**src/rtl/led_blink_monitor.sv**
```systemverilog
// led_blink_monitor
//
// Watches the four LED lines of the PLL-driven blinker and measures, per
// channel, the number of clock cycles between consecutive toggles. Each
// measured interval is compared against the window
// [EXP_PERIOD-TOL, EXP_PERIOD+TOL]. Out-of-window intervals and channels that
// stop toggling raise sticky status bits. One channel's last interval is
// exposed on Period for board debug.
//
// Ports:
//   Clk      in   system clock, rising edge
//   Rst_n    in   synchronous active-low reset
//   LED      in   [3:0] LED lines, synchronous to Clk
//   Clr      in   synchronous clear of all status and measurement state
//   Sel      in   [1:0] channel select for the Period readout
//   Period   out  [PW-1:0] last measured interval of channel Sel (registered)
//   Valid    out  [3:0] channel has measured at least one full interval
//   Err      out  [3:0] sticky: a measured interval fell outside the window
//   Stall    out  [3:0] sticky: no toggle within EXP_PERIOD+TOL cycles
//   Err_any  out  OR of Err and Stall, registered
//
// Per-channel FSM:
//   state   | meaning
//   IDLE    | no edge seen since reset/clear; waiting to arm
//   MEASURE | armed on a previous edge; counting cycles to the next edge
//
// EXP_PERIOD-TOL must be at least 1.

module led_blink_monitor #(
  parameter int PW         = 26,
  parameter int EXP_PERIOD = 25_000_000,
  parameter int TOL        = 1
) (
  input  logic          Clk,
  input  logic          Rst_n,
  input  logic [3:0]    LED,
  input  logic          Clr,
  input  logic [1:0]    Sel,
  output logic [PW-1:0] Period,
  output logic [3:0]    Valid,
  output logic [3:0]    Err,
  output logic [3:0]    Stall,
  output logic          Err_any
);

  localparam logic [PW-1:0] WIN_LO   = PW'(EXP_PERIOD - TOL);
  localparam logic [PW-1:0] WIN_HI   = PW'(EXP_PERIOD + TOL);
  // First count value past the window: the channel has gone silent.
  localparam logic [PW-1:0] STALL_AT = PW'(EXP_PERIOD + TOL + 1);
  localparam logic [PW-1:0] CNT_MAX  = {PW{1'b1}};
  localparam logic [PW-1:0] ONE      = PW'(1);

  typedef enum logic {
    IDLE    = 1'b0,
    MEASURE = 1'b1
  } state_t;

  state_t        state   [4];
  logic [PW-1:0] cnt     [4];
  logic [PW-1:0] per     [4];
  logic [PW-1:0] cnt_inc [4];
  logic [3:0]    out_win;
  logic [3:0]    LED_q;
  logic [3:0]    e;

  // A toggle is seen in the first cycle the new level appears on LED.
  assign e = LED ^ LED_q;

  // cnt+1 with saturation; this is both the next count and the interval
  // length if an edge arrives in this cycle.
  always_comb begin
    for (int i = 0; i < 4; i++) begin
      cnt_inc[i] = (cnt[i] == CNT_MAX) ? CNT_MAX : cnt[i] + ONE;
      out_win[i] = (cnt_inc[i] < WIN_LO) || (cnt_inc[i] > WIN_HI);
    end
  end

  always_ff @(posedge Clk) begin
    // LED_q follows LED even through reset and clear, so a line that is
    // already high when reset releases does not look like an edge.
    LED_q <= LED;

    if (!Rst_n || Clr) begin
      for (int i = 0; i < 4; i++) begin
        state[i] <= IDLE;
        cnt[i]   <= '0;
        per[i]   <= '0;
      end
      Valid   <= '0;
      Err     <= '0;
      Stall   <= '0;
      Period  <= '0;
      Err_any <= 1'b0;
    end else begin
      for (int i = 0; i < 4; i++) begin
        case (state[i])
          IDLE: begin
            // The partial interval before the first edge is not measured.
            if (e[i]) begin
              state[i] <= MEASURE;
              cnt[i]   <= '0;
            end
          end
          MEASURE: begin
            if (e[i]) begin
              per[i]   <= cnt_inc[i];
              cnt[i]   <= '0;
              Valid[i] <= 1'b1;
              if (out_win[i]) begin
                Err[i] <= 1'b1;
              end
            end else begin
              cnt[i] <= cnt_inc[i];
              // Fires once per silent stretch; the channel keeps measuring
              // so a late edge still records the (over-range) interval.
              if (cnt_inc[i] == STALL_AT) begin
                Stall[i] <= 1'b1;
              end
            end
          end
          default: begin
            state[i] <= IDLE;
            cnt[i]   <= '0;
          end
        endcase
      end

      Period  <= per[Sel];
      // Built from the registered status bits, so it trails them by a cycle.
      Err_any <= |(Err | Stall);
    end
  end

endmodule

```
**config.mk**
```make
export PLATFORM = ihp-sg13g2
export DESIGN_NAME = led_blink_monitor
export DESIGN_NICKNAME = d
export VERILOG_FILES = /design/src/rtl/led_blink_monitor.sv
export SDC_FILE = /design/constraint.sdc
export NUM_CORES = 1
export LEC_CHECK = 0
export BUFFER_PORTS_ARGS = -buffer_cell sg13g2_buf_1
export CORE_MARGIN = 25
export CORE_UTILIZATION = 40
export CTS_CLUSTER_DIAMETER = 30
export DETAILED_ROUTE_END_ITERATION = 7
export GPL_TIMING_DRIVEN = 0
export MAX_ROUTING_LAYER = Metal4
export PLACE_DENSITY_LB_ADDON = 0.08
export SETUP_SLACK_MARGIN = 0.2
export SKIP_LAST_GASP = 1
export SYNTH_ARGS = -nofsm -noshare
export SYNTH_HDL_FRONTEND = slang
export SYNTH_SLANG_ARGS = --single-unit
```
**constraint.sdc**
```tcl
create_clock -name Clk -period 2.5 [get_ports Clk]
set_input_delay 0.125 -clock Clk [delete_from_list [all_inputs] [get_ports Clk]]
set_output_delay 0.125 -clock Clk [all_outputs]
set_load 0.01 [all_outputs]
```
==> flow_summary.json, run 1 <==
{
  "track_usage": 0.123,
  "p_sw_mw": 2.46,
  "ys_warn_count": 1,
  "fin_crit_sh": 0.856,
  "io_buffers": 45,
  "cts-resized-gates": 0,
  "drc": 0,
  "grt_pass1_wl_mm": 95.0,
  "netlist_instances": 1600,
  "p_seq_frac": 0.376,
  "dp.cells": 1976,
  "grt_max_degree": 17,
  "synth.distinct_cells": 37,
  "violations": "fanout limit",
  "fin_tns_setup_ps": 0,
  "cts.clk_slew.worst_paths_ps": 20,
  "dieHeight_um": 305,
  "rows": 67,
  "synth.most_common_cell": "dfrbpq_1",
  "ys_ff_latch": 255,
  "placedInstanceArea_mm2": 0.0288,
  "wire_per_inst_um": 29.5,
  "die_w_um": 305,
  "clkPwrFrac": 0.601,
  "yosysTopAreaCellShare": 0.479,
  "tightest_slew_ps": 452,
  "status": "finished, violations left",
  "crit_arrival_ps": 2410,
  "setup_violations": 0,
  "maxSlewHeadroom": 0.820,
  "routabilityCongestion": 0.589,
  "drv_fanout": 1,
  "slew_violations": 0,
  "cts_buffers": 106,
  "worstPathMaxFanout": 8,
  "switching_share": 0.166,
  "antenna_found_initial": 0,
  "crit_type": "reg2reg",
  "synth-main-ff-cell": "dfrbpq_1",
  "p_leak_nw": 2090,
  "route.metal3.wl_mm": 28.1,
  "clockBufferDepth": 3,
  "multi_input_area_mm2": 0.0116,
  "endpoint_kind": "flip-flop",
  "overflow": 0,
  "timing.fmax_mhz": 467,
  "h-tree-depth": 4,
  "dieArea_mm2": 0.0932,
  "power_density_mw_per_mm2": 431,
  "drive_above_1_share": 0.106,
  "yosysSeqAreaShare": 0.479,
  "peakVddDrop_v": 0.0220,
  "hold_class": "in2reg",
  "skew_ps": 8.75,
  "p_int_mw": 12.4,
  "finalNonFillerCells": 2157,
  "cts.sinks": 255,
  "fill_cells": 3593,
  "cts_tree": "built",
  "metal4_wirelength_mm": 1.81,
  "syn2layout_area_growth_pct": 32.2,
  "routed_wl_mm": 63.6,
  "clk_latency_ps": 410,
  "maxCapViolCount": 0,
  "drt-metal2-wl_mm": 33.7,
  "synth_area_leaders": "dfrbpq_1 48%, a21oi_1 6.0%, nor2_1 4.0%, o21ai_1 3.9%, mux4_1 3.8%",
  "dp_hpwl_mm": 50.1,
  "place_ws_ps": 327,
  "synth_commonest_cells": "255 x dfrbpq_1, 172 x a21oi_1, 145 x nor2_1",
  "vias_per_cell": 5.88,
  "syn_avg_cell_area_um2": 16.3,
  "antenna_left": 0,
  "seq_area_mm2": 0.0125,
  "io_pins": 48,
  "drtIter0Drc": 639,
  "core_area_mm2": 0.0644,
  "start_kind": "flip-flop",
  "rsz0062_at_grt": "no",
  "fin_ws_ps": 359,
  "cts_root_buf": "buf_8",
  "netlist_area_mm2": 0.0261,
  "taps": 0,
  "fin_crit_ps": 2140,
  "fin_area_mm2": 0.0345,
  "num-nets-final": 2099,
  "pwr-share-comb": 0.023,
  "drtPass1Iterations": 4,
  "yosys.area.top_type": "dfrbpq_1",
  "hold_viol_final": 0,
  "vias": 12700,
  "cp.required_ps": 2770,
  "start_util": 0.404,
  "grt_pass1_vias": 13000,
  "antennaDiodeCount": 0
}
-- cell usage in the layout (no fill, tap or decap), types with 16 or more instances in the layout --
cell type  count
nand4_1       42
dfrbpq_1     255
buf_8         16
inv_2         31
tiehi        255
nand2_1      104
nand3_1       52
a21oi_1      172
a221oi_1      36
or2_1         17
buf_1        236
nor2b_1       17
and4_1        22
xnor2_1       47
and3_1        17
buf_16       113
inv_1         96
and2_1        84
nor3_1        73
xor2_1        23
o21ai_1      113
mux4_1        26
nor2_1       145
buf_2         43
a21o_1        27
-- worst max-delay path, cell delays in order, from the launching register on --
cell,delay (ps)
dfrbpq_1,160
buf_2,70
buf_1,170
nand2_2,160
nor3_2,130
buf_8,110
and4_1,180
buf_8,80
buf_1,150
nor2b_2,190
and2_1,110
buf_2,90
a21oi_1,70
o21ai_1,220
a21oi_1,110
-- metrics by stage --
| step | hold slack (ps) | power, mW | utilization |
|---|---|---|---|
| 2_1_floorplan | 157 | 5.84 | - |
| 3_3_place_gp | 232 | 5.93 | 0.438 |
| 6_report | 182 | 14.9 | 0.535 |
| 5_1_grt | 148 | 15.2 | 0.535 |
| 3_5_place_dp | 231 | 5.96 | 0.447 |
| 4_1_cts | 141 | 14.9 | 0.534 |
-- power by group through the flow --
| stage | clock, mW | combinational, mW | sequential (mW) |
|---|---|---|---|
| finish | 8.92 | 0.338 | 5.59 |
| global placement | 0 | 0.302 | 5.63 |
| global route | 9.21 | 0.376 | 5.59 |
| CTS | 8.97 | 0.334 | 5.59 |
| floorplan | 0 | 0.216 | 5.62 |
| detailed placement | 0 | 0.328 | 5.63 |
-- final timing paths --
kind,start,depth (start not counted),slack [ps],endpoint
min reg2reg,Valid[0],2,290,Valid[0]
min,Sel[1],3,180,Period[9]
max reg2reg,cnt[0][0],14,360,per[0][24]
max,cnt[0][0],14,360,per[0][24]
-- layer usage --
layer | GRT usage | share of wire | vias to the layer above
Metal5 | - | 0 | -
Metal4 | 0.00160 | 0.029 | 0
Metal3 | 0.140 | 0.44 | 220
Metal2 | 0.223 | 0.53 | 5886
Metal1 | - | - | 6575
-- what timing repair did --
| item | CTS | global route |
|---|---|---|
| endpoints found under the hold margin | 4 | 0 |
| hold buffers | 4 | 0 |
| setup endpoints to repair | 0 | 5 |
| setup buffers | 0 | 2 |
-- registers in the layout (all words and copies together) (netlist names) --
| register | cells |
|---|---|
| Err_any | 1 |
| per | 104 |
| Stall | 4 |
| LED_q | 4 |
| state | 4 |
| Valid | 4 |
| Err | 4 |
| cnt | 104 |
| Period | 26 |
-- cells by family after synthesis --
group / count (synthesis) / synth area share
xor gates and xnor gates: 70 / 0.0390
buffers and inverters: 245 / 0.0767
muxes: 38 / 0.0464
other: 1 / 0.000279
and+or+nand+nor: 638 / 0.224
DFF: 255 / 0.479
AOI/OAI and AO/OA: 353 / 0.135
-- cell type report --
class                           count  area share
Tie cell                          255      0.0537
Buffer                            176      0.0471
Multi-Input combinational cell   1099       0.335
Clock inverter                     58      0.0108
Timing Repair Buffer              128      0.0285
Clock buffer                      117       0.151
Sequential cell                   255       0.363
Inverter                           69      0.0109
Power figures use the tool's default switching activity.
==> run 2, diff against run 1 <==
--- a/config.mk
+++ b/config.mk
@@ -6,8 +6,10 @@
 export NUM_CORES = 1
 export LEC_CHECK = 0
 export BUFFER_PORTS_ARGS = -buffer_cell sg13g2_buf_1
+export CORE_ASPECT_RATIO = 0.6
 export CORE_MARGIN = 25
 export CORE_UTILIZATION = 40
+export CTS_BUF_LIST = sg13g2_buf_4 sg13g2_buf_8 sg13g2_buf_16
 export CTS_CLUSTER_DIAMETER = 30
 export DETAILED_ROUTE_END_ITERATION = 7
 export GPL_TIMING_DRIVEN = 0
==> run 2 against run 1 <==
  * Core utilization up 0.19 points
  * Critical path depth down 1
  * Fmax down 1.4%
  * Worst setup slack worse by 31 ps
  * Clock skew up 3.0 ps
  * Die area up 0.90%
  * The run still ends with fanout limit unresolved
  * Clock-buffer cell count down 6
  * Highest routed layer unchanged
  * Critical endpoint is now cnt[2][3]
==> flow_summary.json, run 2 (synthesized netlist as in run 1, its figures left out) <==
{
  "timing.fmax_mhz": 460,
  "switching_share": 0.166,
  "antennaDiodeCount": 0,
  "routed_wl_mm": 66.7,
  "cts_root_buf": "buf_16",
  "critPathMostFrequentCell": "buf_1",
  "h-tree-depth": 4,
  "drive_above_1_share": 0.0999,
  "ff2ff_path_depth": 13,
  "routabilityCongestion": 0.611,
  "vias_per_cell": 5.90,
  "track_usage": 0.128,
  "drtIter0Drc": 586,
  "fin_crit_ps": 2170,
  "drt-metal2-wl_mm": 29.3,
  "setup_violations": 0,
  "vias": 12600,
  "worstPathCellList": "buf_2 -> buf_1 -> nand3_1 -> or2_1 -> buf_2 -> or4_1 -> buf_1 -> buf_1 -> and2_1 -> buf_2 -> buf_1 -> and2_1 -> nor3_1",
  "dp_hpwl_mm": 53.0,
  "final_util": 0.537,
  "wire_per_inst_um": 31.3,
  "violations": "fanout limit",
  "fin_crit_sh": 0.869,
  "cts_tree": "built",
  "grt_pass1_wl_mm": 99.1,
  "power_density_mw_per_mm2": 421,
  "grt_max_degree": 17,
  "worstPathMaxFanout": 8,
  "cts.clk_slew.worst_paths_ps": 20,
  "num-nets-final": 2085,
  "maxCapViolCount": 0,
  "clk_latency_ps": 320,
  "clkPwrFrac": 0.585,
  "io_buffers": 45,
  "hold_viol_final": 0,
  "status": "finished, violations left",
  "drtPass1Iterations": 4,
  "peakVddDrop_v": 0.00848,
  "syn2layout_area_growth_pct": 30.6,
  "maxSlewHeadroom": 0.833,
  "p_leak_nw": 2060,
  "cp.required_ps": 2680,
  "overflow": 0,
  "crit_buf_inv": 7,
  "hold_depth": 3,
  "antenna_left": 0,
  "dieHeight_um": 248,
  "final_cell_mix": "255 x dfrbpq_1, 255 x tiehi, 237 x buf_1",
  "rsz0062_at_grt": "yes",
  "core_area_mm2": 0.0634,
  "p_seq_frac": 0.390,
  "endpoint_kind": "flip-flop",
  "p_sw_mw": 2.38,
  "highest_layer": "Metal4",
  "dieArea_mm2": 0.0940,
  "p_int_mw": 11.9,
  "cts_buffers": 89,
  "grt_pass1_vias": 13300,
  "taps": 0,
  "start_util": 0.411,
  "slowest_stage": "nand3_1",
  "pwr-share-comb": 0.024,
  "tightest_slew_ps": 419,
  "cp_num_cells": 13,
  "drc": 0,
  "die_w_um": 379,
  "skew_ps": 11.7,
  "cp_top_family": "buffers and inverters",
  "start_kind": "flip-flop",
  "rows": 51,
  "crit_type": "reg2reg",
  "fin_tns_setup_ps": 0,
  "hold_class": "in2reg",
  "route.metal3.wl_mm": 36.2,
  "metal4_wirelength_mm": 1.27,
  "clockBufferDepth": 3,
  "io_pins": 48,
  "largestRegisters": "cnt: 104 flops, per: 104 flops, Period: 26 flops",
  "slew_violations": 0,
  "crit_arrival_ps": 2360,
  "cp_slowest_stage_delay_ps": 230,
  "drv_fanout": 1,
  "antenna_found_initial": 0,
  "cts.sinks": 255
}
-- run 2: timing repair --
action	4_1_cts	5_1_grt
endpoints found under the hold margin	4	0
hold buffers	4	0
setup endpoints to repair	1	8
setup buffers	3	2
gates resized for setup	0	2
pin swaps	1	3
-- run 2: through the flow --
stage          cells  hold slack [ps]  worst slack (ps)  total power, mW  instance area [um2]
5_1_grt         2133              248               194             14.6                34000
2_1_floorplan   1854              157               859             5.84                27900
4_1_cts         2131              228               299             14.4                34000
3_5_place_dp    1976              237               244             5.97                28800
6_report        2133              282               328             14.3                34000
3_3_place_gp    1899              235               603             5.94                28200
-- run 2: layout make-up --
type / instances / area (um2)
Clock inverter: 37 / 263
Fill cell: 3501 / 29400
Tie cell: 255 / 1850
Buffer: 176 / 1620
Sequential cell: 255 / 12500
Clock buffer: 111 / 4860
Inverter: 69 / 376
Multi-Input combinational cell: 1099 / 11600
Timing Repair Buffer: 131 / 992
-- run 2: power by group through the flow --
stage	Sequential, mW	Clock (mW)	Combinational [mW]
finish	5.59	8.39	0.349
global route	5.59	8.66	0.383
CTS	5.59	8.42	0.341
detailed placement	5.63	0	0.336
global placement	5.63	0	0.307
floorplan	5.62	0	0.216
-- run 2: tightest hold or removal path, cell delays in order --
cell,delay [ps]
buf_1,190
mux4_1,150
and2_1,90
-- run 2: path summary, 6_finish.rpt --
| check | startpoint | endpoint | slack, ps |
|---|---|---|---|
| worst max register to register | cnt[2][1] | cnt[2][3] | 330 |
| worst max-delay path | cnt[2][1] | cnt[2][3] | 330 |
| worst min-delay path | Sel[1] | Period[11] | 280 |
| worst min register to register | per[1][5] | per[1][5] | 300 |
-- run 2: metal layers --
layer / track usage / vias to the layer above
Metal2: 0.187 / 5814
Metal5: - / -
Metal1: - / 6523
Metal3: 0.182 / 244
Metal4: 0 / 0
==> run 3, diff against run 2 <==
--- a/config.mk
+++ b/config.mk
@@ -15,7 +15,7 @@
 export GPL_TIMING_DRIVEN = 0
 export MAX_ROUTING_LAYER = Metal4
 export PLACE_DENSITY_LB_ADDON = 0.08
-export SETUP_SLACK_MARGIN = 0.2
+export SETUP_SLACK_MARGIN = 0.1
 export SKIP_LAST_GASP = 1
 export SYNTH_ARGS = -nofsm -noshare
 export SYNTH_HDL_FRONTEND = slang
==> constraint.sdc (replaced) <==
create_clock -name Clk -period 2.14 [get_ports Clk]
set_input_delay 0.107 -clock Clk [delete_from_list [all_inputs] [get_ports Clk]]
set_output_delay 0.107 -clock Clk [all_outputs]
set_load 0.01 [all_outputs]
==> run 3 against run 2 <==
  * The flow still finishes with violations (fanout limit)
  * Global-route usage about the same
  * Clock power is 17% higher
  * Non-clock buffer count grew 21
  * Die area is the same
  * Worst setup slack lost 160 ps
  * Critical path type unchanged
==> flow_summary.json, run 3 (synthesized netlist as in run 1, its figures left out) <==
{
  "status": "finished, violations left",
  "violations": "fanout limit",
  "drtPass1Iterations": 5,
  "drc": 0,
  "p_int_mw": 14.0,
  "syn2layout_area_growth_pct": 31.5,
  "taps": 0,
  "routabilityCongestion": 0.611,
  "final_cell_mix": "255 x dfrbpq_1, 255 x tiehi, 241 x buf_1",
  "route.metal3.wl_mm": 36.1,
  "clkPwrFrac": 0.586,
  "die_w_um": 379,
  "core_area_mm2": 0.0634,
  "rows": 51,
  "antennaDiodeCount": 0,
  "cts.sinks": 255,
  "antenna_left": 0,
  "cts.clk_slew.worst_paths_ps": 20,
  "tightest_slew_ps": 417,
  "hold_class": "in2reg",
  "crit_arrival_ps": 2170,
  "power_density_mw_per_mm2": 489,
  "drt-metal2-wl_mm": 29.7,
  "num-nets-final": 2106,
  "grt_pass1_wl_mm": 99.3,
  "drive_above_1_share": 0.110,
  "maxSlewHeadroom": 0.834,
  "track_usage": 0.128,
  "overflow": 0,
  "drv_fanout": 1,
  "dp.cells": 1976,
  "clockBufferDepth": 3,
  "switching_share": 0.167,
  "vias": 12700,
  "routed_wl_mm": 67.2,
  "clk_latency_ps": 320,
  "final_util": 0.540,
  "dieHeight_um": 248,
  "p_seq_frac": 0.390,
  "fin_crit_ps": 1970,
  "cp.required_ps": 2340,
  "vias_per_cell": 5.88,
  "dp_hpwl_mm": 53.0,
  "timing.fmax_mhz": 508,
  "io_buffers": 45,
  "grt_pass1_vias": 13300,
  "cts_buffers": 89,
  "dieArea_mm2": 0.0940,
  "maxCapViolCount": 0,
  "grt_max_degree": 17,
  "setup_violations": 0,
  "io_pins": 48,
  "endpoint_kind": "flip-flop",
  "wire_per_inst_um": 31.2,
  "cts_root_buf": "buf_16",
  "finalPower_mw": 16.7,
  "antenna_found_initial": 0,
  "drtIter0Drc": 679,
  "cts_tree": "built",
  "h-tree-depth": 4,
  "peakVddDrop_v": 0.00991,
  "worst_hold_slack_ps": 264,
  "fin_crit_sh": 0.920,
  "pwr-share-comb": 0.024,
  "skew_ps": 11.9,
  "finalNonFillerCells": 2154,
  "crit_type": "reg2reg",
  "fin_tns_setup_ps": 0,
  "slew_violations": 0,
  "start_kind": "flip-flop",
  "start_util": 0.411,
  "rsz0062_at_grt": "yes",
  "largestRegisters": "cnt: 104 flops, per: 104 flops, Period: 26 flops",
  "metal4_wirelength_mm": 1.37,
  "hold_viol_final": 0,
  "worstPathMaxFanout": 8,
  "p_sw_mw": 2.79,
  "p_leak_nw": 2040
}
==> run 3: worst paths after layout <==
check	from	to	slack, ps	depth (start not counted)
setup reg to reg	cnt[0][0]	cnt[0][23]	170	15
hold / removal	Sel[1]	Period[11]	260	3
hold reg to reg	per[1][5]	per[1][5]	300	2
setup / recovery	cnt[0][0]	cnt[0][23]	170	15
==> run 3: worst max-delay path: stages (launching register included) <==
cell,delay (ps)
dfrbpq_1,170
buf_2,80
buf_4,120
nand2_2,100
nor3_2,120
buf_2,100
and4_1,180
buf_8,80
buf_2,120
nor2b_2,140
buf_2,100
and2_1,80
buf_2,100
and2_1,110
mux2_1,170
and2_1,80
==> run 3: layout make-up <==
type,instances,area (um2)
Buffer,176,1630
Inverter,69,376
Sequential cell,255,12500
Multi-Input combinational cell,1099,11600
Timing Repair Buffer,152,1190
Clock inverter,37,263
Fill cell,3497,29100
Clock buffer,111,4860
Tie cell,255,1850
==> run 3: power by group through the flow <==
stage / Sequential (mW) / Combinational, mW / Clock, mW
2_1_floorplan: 6.57 / 0.253 / 0
3_3_place_gp: 6.58 / 0.358 / 0
3_5_place_dp: 6.58 / 0.393 / 0
4_1_cts: 6.53 / 0.399 / 9.84
5_1_grt: 6.53 / 0.449 / 10.1
6_report: 6.53 / 0.408 / 9.81
==> run 3: what timing repair did <==
action                                  in CTS  in global routing
setup buffers                               11                 15
pin swaps                                    7                 11
endpoints found under the setup margin      34                 46
resized for setup                            6                 20
hold buffers                                 4                  0
endpoints found under the hold margin        4                  0
==> run 3: per-layer routing <==
layer,share of wire,track usage
Metal2,0.44,0.188
Metal3,0.54,0.182
Metal5,0,-
Metal4,0.020,0.0000449
==> run 3: per-stage QoR <==
| step | worst slack (ps) | area (um2) |
|---|---|---|
| floorplan | 499 | 27900 |
| global placement | 243 | 28200 |
| detailed placement | -116 | 28800 |
| CTS | 102 | 34100 |
| global route | 70.4 | 34300 |
| finish | 171 | 34300 |
